==> src/rtl/cpu_pkg.sv <==
// Shared definitions for the cpu_seq accumulator sequencer: opcodes, instruction
// layout and FSM state encoding.
package cpu_pkg;

  localparam int unsigned OP_W   = 2;
  localparam int unsigned ARG_W  = 6;
  localparam int unsigned WORD_W = OP_W + ARG_W;
  localparam int unsigned ACC_W  = 8;

  localparam logic [OP_W-1:0] OP_HLT = 2'b00;
  localparam logic [OP_W-1:0] OP_INC = 2'b01;
  localparam logic [OP_W-1:0] OP_JMP = 2'b10;
  localparam logic [OP_W-1:0] OP_ADD = 2'b11;

  typedef enum logic [2:0] {
    ST_IDLE   = 3'd0,
    ST_FETCH  = 3'd1,
    ST_DECODE = 3'd2,
    ST_OPRD   = 3'd3,
    ST_EXEC   = 3'd4,
    ST_HALT   = 3'd5
  } state_t;

  typedef struct packed {
    logic [OP_W-1:0]  op;
    logic [ARG_W-1:0] arg;
  } instr_t;

endpackage

==> src/rtl/cpu_seq_accum_alu.sv <==
// Accumulator adder: accum + opnd for ADD, accum + 1 otherwise, with 9-bit carry-out.
module accum_alu
  import cpu_pkg::*;
(
  input  logic [ACC_W-1:0] accum,
  input  logic [ACC_W-1:0] opnd,
  input  logic [OP_W-1:0]  op,
  output logic [ACC_W-1:0] sum,
  output logic             carry
);

  logic [ACC_W:0] full;

  always_comb begin
    full = {1'b0, accum} + {{ACC_W{1'b0}}, 1'b1};
    if (op == OP_ADD) begin
      full = {1'b0, accum} + {1'b0, opnd};
    end
  end

  assign sum   = full[ACC_W-1:0];
  assign carry = full[ACC_W];

endmodule

==> src/rtl/cpu_seq.sv <==
// Multi-cycle accumulator sequencer fetching 8-bit instructions from a strobed ROM.
// Optional feature: define CPU_SEQ_JMP_EN to execute op 10 as JMP (otherwise NOP).
module cpu_seq
  import cpu_pkg::*;
#(
  parameter logic [ARG_W-1:0] PC_RST = 6'd0
) (
  input  logic              clk,
  input  logic              rst_n,
  input  logic              start,
  input  logic [WORD_W-1:0] rom_data,
  output logic [ARG_W-1:0]  rom_addr,
  output logic              rom_read,
  output logic              rom_ena,
  output logic [ACC_W-1:0]  accum,
  output logic              carry,
  output logic [ARG_W-1:0]  pc,
  output logic              halted
);

  state_t            state;
  state_t            state_nx;
  instr_t            ir;
  logic [ACC_W-1:0]  opnd;
  logic [ACC_W-1:0]  alu_sum;
  logic              alu_carry;

  accum_alu u_alu (
    .accum (accum),
    .opnd  (opnd),
    .op    (ir.op),
    .sum   (alu_sum),
    .carry (alu_carry)
  );

  // State register
  always_ff @(posedge clk) begin
    if (!rst_n) begin
      state <= ST_IDLE;
    end else begin
      state <= state_nx;
    end
  end

  // Next-state logic; strobed states always fall into an unstrobed one
  always_comb begin
    state_nx = state;
    case (state)
      ST_IDLE:   if (start) state_nx = ST_FETCH;
      ST_FETCH:  state_nx = ST_DECODE;
      ST_DECODE: begin
        if (ir.op == OP_HLT) begin
          state_nx = ST_HALT;
        end else if (ir.op == OP_ADD) begin
          state_nx = ST_OPRD;
        end else begin
          state_nx = ST_EXEC;
        end
      end
      ST_OPRD:   state_nx = ST_EXEC;
      ST_EXEC:   state_nx = ST_FETCH;
      ST_HALT:   state_nx = ST_HALT;
      default:   state_nx = ST_IDLE;
    endcase
  end

  // Moore outputs decoded from state
  always_comb begin
    rom_addr = pc;
    rom_read = 1'b0;
    rom_ena  = 1'b0;
    halted   = 1'b0;
    case (state)
      ST_FETCH: begin
        rom_read = 1'b1;
        rom_ena  = 1'b1;
      end
      ST_OPRD: begin
        rom_addr = ir.arg;
        rom_read = 1'b1;
        rom_ena  = 1'b1;
      end
      ST_HALT:  halted = 1'b1;
      default:  ;
    endcase
  end

  // Datapath registers: ir/opnd capture on strobed cycles, update on EXEC
  always_ff @(posedge clk) begin
    if (!rst_n) begin
      pc    <= PC_RST;
      accum <= '0;
      carry <= 1'b0;
      ir    <= '0;
      opnd  <= '0;
    end else begin
      case (state)
        ST_FETCH: ir   <= instr_t'(rom_data);
        ST_OPRD:  opnd <= rom_data;
        ST_EXEC: begin
          pc <= pc + ARG_W'(1);
          case (ir.op)
            OP_INC, OP_ADD: begin
              accum <= alu_sum;
              carry <= alu_carry;
            end
`ifdef CPU_SEQ_JMP_EN
            OP_JMP: pc <= ir.arg;
`endif
            default: ;
          endcase
        end
        default: ;
      endcase
    end
  end

endmodule

==> config.mk <==
export PLATFORM = ihp-sg13g2
export DESIGN_NAME = cpu_seq
export DESIGN_NICKNAME = d
export VERILOG_FILES = /design/src/rtl/cpu_pkg.sv /design/src/rtl/cpu_seq_accum_alu.sv /design/src/rtl/cpu_seq.sv
export SDC_FILE = /design/constraint.sdc
export NUM_CORES = 1
export LEC_CHECK = 0
export BUFFER_PORTS_ARGS = -buffer_cell sg13g2_buf_2
export CELL_PAD_IN_SITES_DETAIL_PLACEMENT = 2
export CELL_PAD_IN_SITES_GLOBAL_PLACEMENT = 2
export CORE_UTILIZATION = 34
export CTS_BUF_LIST = sg13g2_buf_16
export DETAILED_ROUTE_END_ITERATION = 12
export HOLD_SLACK_MARGIN = 0.15
export PLACE_DENSITY = 0.82
export SYNTH_ARGS = -nofsm -noshare
export SYNTH_HDL_FRONTEND = slang
export SYNTH_SLANG_ARGS = --single-unit
==> constraint.sdc <==
create_clock -name clk -period 1.45 [get_ports clk]
set_input_delay 0 -clock clk [delete_from_list [all_inputs] [get_ports clk]]
set_output_delay 0 -clock clk [all_outputs]
set_load 0.01 [all_outputs]
==> results.md, run 1 <==
- Clk sink count: 34
- Crit start category: flop
- Top FF cell, synth: dfrbpq_1
- Slew Viols, Final: 0
- Initial core utilization: between 30% and 40%
- Core Region: approximately 12,000 um2
- Total die area: 21,000 um2
- Number of buffers created by CTS: 9
- Initial antenna violation count: 0
- Max Fclk: approximately 640 MHz
- Max-cap violations: 0
- Stages on worst setup path: 7
- Metal2 WL: roughly 6800 um
- Fin Clk Skew: around 0.0064 ns
- Metal3 WL: 4910 um
- H-tree levels: 3
- Pleak: 399 nW
- Failing checks: negative setup slack
- Layout cell share with drive strength beyond 1: 15.0%
- Cells on Worst Hold Path: 3
- Slew HR: 89.4%
- Crit path kind: flop to flop
- Total power: ~2.8 mW
- FF/Latch Area: 1670 um2
- Critical path's top delay family: compound AO/OA/AOI/OAI gates
- Largest cells by area after synthesis: dfrbpq_1, mux2_1, nor2_1
- Syn Inst Count: 277
- Commonest cells in the netlist: dfrbpq_1, nor2_1, nand2_1, o21ai_1, and2_1
- Vias per inst: just over 6
- Post-synthesis cell type count: 29
- N_taps: 0
- First-pass GRT wire length: 18,700 um
- Status: finished with violations
- Layout Cell Area excl Fill: about 5600 um2
- Hold_ws: 0.158 ns
- CTS root buf: buf_16
- Period minus WS final: approximately 1.6 ns
- Via count: about 2,500
- Gr ovfl total: 0
- Buffers plus inverters on the worst setup path: 1
- WP data arrival: roughly 1.6 ns
- Final worst path period share: 108%
- Maximum VDD drop: roughly 0.0079 V
- Final WL: 12,100 um
- Least-Margin Pin Slew: 0.266 ns
- IO Count: 35
- R2R depth: 7
- CTS tree: built
- CP Capture Type: flop
- Metal4 wire length: ~440 um
- Share of the synthesized area in the top cell type: just over 40%
- Flops & latches, synth: 34
- Power Density: between 500 and 600 nW/um2
- Crit path largest cell delay: roughly 0.23 ns
- YS warnings: 1
- Pre-antenna DRT Iters: 4
- Vias in the first global route: around 2,700
- Most common cell on crit path: a221oi_1
- Crit-path max FO: 5
- Post-DP HPWL: a little over 8000 um
- Total track usage: around 7.8%
- Final Hold Viols: 0
- Port buffer count: 34
- Post-place instance area: just under 5000 um2
- CP max stage cell: dfrbpq_2
- Skew-Pair Late Insertion Delay: between 0.15 and 0.2 ns
- Overall die width: about 140 um
- Unrepaired setup endpoints after global routing: true
- Clock transition at path regs: approximately 0.020 ns
- Final worst setup slack: -0.111 ns
- Syn_area_per_cell: 14.8 um2
- Final setup vio count: 3
- Sequence of cells on the critical path: buf_8 > nand4_1 > a22oi_1 > a221oi_1 > or4_1 > a221oi_1 > mux2_1
- # fillers: between 700 and 800
- Cell area after synthesis: 4110 um2
- Die Ht: 145 um
- Final GP Congestion: about 0.5
- Largest net degree at the start of global routing: 9
- Worst EP required: 1.49 ns
- Post-synth top area cell: dfrbpq_1
- ANT cells: 0
- Number of routed nets with antenna violations: 0
- DRT iter0 DRCs: approximately 170
- Area of the multi-input gates: about 2300 um2
- Area growth from synthesis to layout: 36.5%
- Top-count cell post-synth: dfrbpq_1
- Worst Hold Class: input port to flop
- Pins over their fanout limit: 0
- DR WL/cell: between 20 and 30 um
- Sequential share of the synthesized area: 40.6%
- CTS Buffer Depth: 2
- DRC: 0
- FP Rows: 28
- Fin nets: just over 400
- Fin util: between 40% and 50%
-- worst paths after layout --
kind / slack, ns / startpoint / endpoint
max: -0.11 / ir[7] / accum[6]
min: 0.16 / rst_n / accum[5]
max reg2reg: -0.11 / ir[7] / accum[6]
min reg2reg: 0.31 / ir[4] / ir[4]
-- tightest hold or removal path: stages --
cell and delay (ns):
buf_2 0.09, and2_1 0.09, mux2_1 0.10
-- cell families after synthesis --
group,after synthesis,share of synthesized area (%)
AND/OR/NAND/NOR,136,30.0
AO/OA/AOI/OAI,56,14.1
flip-flops,34,40.6
buffers and inverters,23,4.11
multiplexers,17,7.51
XOR/XNOR,10,3.53
other,1,0.177
-- layout by cell type (no fill, tap or decap), drive strengths merged, types with 2 or more instances in the layout --
cell / instances
or3: 6
a221oi: 9
inv: 14
nand2: 26
and3: 6
nor4: 9
nand4: 4
or2: 2
o21ai: 21
a21oi: 16
dlygate4sd3: 8
xnor2: 7
and2: 19
nor3: 6
nand3: 13
a21o: 2
xor2: 3
nor2: 31
or4: 2
mux2: 17
buf: 99
nand2b: 8
tiehi: 34
dfrbpq: 34
a22oi: 8
and4: 2
-- routing by layer --
| metal | vias to the layer above | track usage [%] | share of wire, % |
|---|---|---|---|
| Metal2 | 1203 | 21.2 | 56 |
| Metal3 | 57 | 11.3 | 41 |
| Metal5 | - | 0 | 0 |
| Metal4 | 0 | 0 | 3.6 |
| Metal1 | 1239 | - | - |
-- repair_timing --
| action | 4_1_cts | 5_1_grt |
|---|---|---|
| pin swaps | 9 | 13 |
| hold buffers | 8 | 0 |
| setup buffers | 8 | 6 |
| gates resized for setup | 8 | 7 |
| setup endpoints to repair | 6 | 7 |
| endpoints found under the hold margin | 16 | 0 |
-- layout make-up --
cell class              instances  area share [%]
multi-input cells             219            40.7
flip-flops and latches         34            29.8
repair buffers                 98            16.4
clock buffers                   9            7.28
tie cells                      34            4.40
inverters                       8           0.777
clock inverters                 6           0.583
-- report_power, final --
group	internal, mW	switching, mW
Combinational	0.0780	0.104
Clock	0.913	0.378
Sequential	1.31	0.0210
Total	2.30	0.503
-- state kept, by name, summed over array words and instances (netlist names) --
| signal | count |
|---|---|
| state | 3 |
| pc | 6 |
| carry | 1 |
| opnd | 8 |
| accum | 8 |
| ir | 8 |
-- per-stage QoR --
stage | std cells | TNS [ns] | setup slack (ns)
5_1_grt | 408 | -0.667 | -0.200
4_1_cts | 403 | -0.00130 | -0.00130
3_5_place_dp | 373 | -0.310 | -0.111
6_report | 408 | -0.291 | -0.111
2_1_floorplan | 310 | 0 | 0.00653
3_3_place_gp | 373 | 0 | 0.00291
(Power assumes the default switching activity.)
==> inputs of run 2 (changes only) <==
- REMOVE_ABC_BUFFERS: unset -> 1
==> run 2 against run 1 <==
Critical endpoint unchanged. The flow still finishes with violations (negative setup slack). Clock power about the same. Critical path type unchanged. Critical path depth increased by 1. Register-to-register slack improved by 0.07 ns. Non-clock buffer count increased by 4. Clock skew decreased by 0.0035 ns. Utilization decreased by 0.063 points. Largest cell class unchanged.
==> results.md, run 2 (same netlist as run 1, synthesis figures left out) <==
- Skew-Pair Late Insertion Delay: 0.16 ns (about the same)
- Pre-antenna DRT Iters: 4 (unchanged)
- Maximum VDD drop: 0.00674 V (-14%)
- Unrepaired setup endpoints after global routing: true
- CTS Buffer Depth: 2 (unchanged)
- Setup WS pre-CTS: -0.0839 ns (+0.0274 ns)
- Number of buffers created by CTS: 9 (unchanged)
- Core Region: 11,600 um2 (unchanged)
- Initial antenna violation count: 0 (unchanged)
- Post-place instance area: 4920 um2 (+1.3%)
- N_taps: 0 (unchanged)
- Fin Clk Skew: 0.00288 ns (-0.00354 ns)
- Port buffer count: 34 (unchanged)
- First-pass GRT wire length: 18,100 um (-2.9%)
- Cells on Worst Hold Path: 3 (unchanged)
- Largest net degree at the start of global routing: 9 (unchanged)
- Pleak: 398 nW (-0.37%)
- FP Rows: 28 (unchanged)
- DP Cell Count: 382 (+2.4%)
- Vias per inst: 5.95 (-2.8%)
- Final worst setup slack: -0.0383 ns (+0.0722 ns)
- # fillers: 766 (+1.6%)
- Crit-path max FO: 5 (unchanged)
- Least-Margin Pin Slew: 0.331 ns (+0.0655 ns)
- CTS root buf: buf_16
- Clock transition at path regs: 0.02 ns (about the same)
- Status: finished with violations
- Power Density: 501 nW/um2 (+0.10%)
- Final worst path period share: 103% (-5.0 points)
- Final Hold Viols: 0 (unchanged)
- IO Count: 35 (unchanged)
- Overall die width: 145 um (unchanged)
- CTS tree: built
- DRT iter0 DRCs: 153 (-8.4%)
- Most frequent cells in the layout: buf_1, buf_2, tiehi
- Via count: 2,452 (-1.9%)
- Failing checks: negative setup slack
- Period minus WS final: 1.49 ns (-0.0722 ns)
- R2R depth: 8 (+1)
- WP data arrival: 1.53 ns (-0.07 ns)
- Crit path kind: flop to flop
- Slew Viols, Final: 0 (unchanged)
- Vias in the first global route: 2,600 (-2.9%)
- ANT cells: 0 (unchanged)
- Layout cell share with drive strength beyond 1: 14.3% (-0.63 points)
- Final WL: 11,600 um (-4.5%)
- Max-cap violations: 0 (unchanged)
- Slew HR: 86.8% (-2.6 points)
- Pins over their fanout limit: 0 (unchanged)
- Total track usage: 7.60% (-0.22 points)
- FF/Latch Area: 1670 um2 (+0.11%)
- Total power: 2.80 mW (about the same)
- Post-DP HPWL: 8270 um (+0.64%)
- Worst Hold Class: input port to flop
- Commonest non-fill, non-tap cell in the layout: buf_1
- Max Fclk: 672 MHz (+4.9%)
- Final setup vio count: 4 (+1)
- Die Ht: 145 um (unchanged)
- H-tree levels: 3 (unchanged)
- Gr ovfl total: 0 (unchanged)
- Area of the multi-input gates: 2280 um2 (-0.32%)
- Layout Cells excl Fill: 412 (+0.98%)
- Final GP Congestion: 0.483 (-2.1%)
- Number of routed nets with antenna violations: 0 (unchanged)
- Area growth from synthesis to layout: 36.3%
- Initial core utilization: 35.5% (unchanged)
- Worst EP required: 1.49 ns (about the same)
- DR WL/cell: 28.1 um (-5.4%)
- Top Registers: accum (8), ir (8), opnd (8)
- Total die area: 21,000 um2 (unchanged)
- Crit start category: flop
- Layout Cell Area excl Fill: 5600 um2 (-0.13%)
- Fin nets: 419 (+0.96%)
- CP Capture Type: flop
- Clk sink count: 34 (unchanged)
- DRC: 0 (unchanged)
## run 2: worst paths after layout
check	startpoint	endpoint	slack (ns)
max	ir[7]	accum[6]	-0.04
min	rst_n	accum[4]	0.18
max reg2reg	ir[7]	accum[6]	-0.04
min reg2reg	ir[0]	ir[0]	0.31
## run 2: critical path, stage by stage (launching register included)
cell and delay, ns:
dfrbpq_2 0.20, buf_2 0.10, nand3_1 0.06, a22oi_1 0.12, buf_1 0.11, a221oi_1 0.31, nor3_1 0.10, a221oi_1 0.17
mux2_1 0.19
## run 2: layout make-up
| class | count | share of cell area (%) |
|---|---|---|
| Clock buffer | 9 | 7.29 |
| Tie cell | 34 | 4.41 |
| Multi-Input combinational cell | 219 | 40.7 |
| Inverter | 8 | 0.778 |
| Timing Repair Buffer | 102 | 16.4 |
| Sequential cell | 34 | 29.8 |
| Clock inverter | 6 | 0.583 |
## run 2: where the power goes
group          internal (mW)  total (mW)  switching (mW)
registers               1.31        1.33          0.0196
logic                 0.0747       0.180           0.105
clock network          0.913        1.29           0.381
## run 2: what timing repair did
item,4_1_cts,5_1_grt
setup endpoints to repair,4,8
hold buffers,8,0
endpoints found under the hold margin,16,0
pin swaps,10,11
cloned,0,0
gates resized for setup,10,3
setup buffers,3,4
## run 2: stage by stage
stage,TNS (ns),hold WS [ns],utilization (%)
final,-0.0785,0.180,48.3
after global routing,-0.674,0.198,48.3
after CTS,-0.000396,0.172,48.0
after detailed placement,-0.246,0.197,42.5
after global placement,-0.00942,0.182,42.5
after floorplan,-0.395,0.0865,-
## run 2: layer usage
layer / GRT usage (%) / vias up / wire length [um]
Metal4: 0.0436 / 5 / 196
Metal1: - / 1253 / -
Metal2: 20.3 / 1150 / 6610
Metal3: 11.2 / 44 / 4730
Metal5: 0 / - / 14
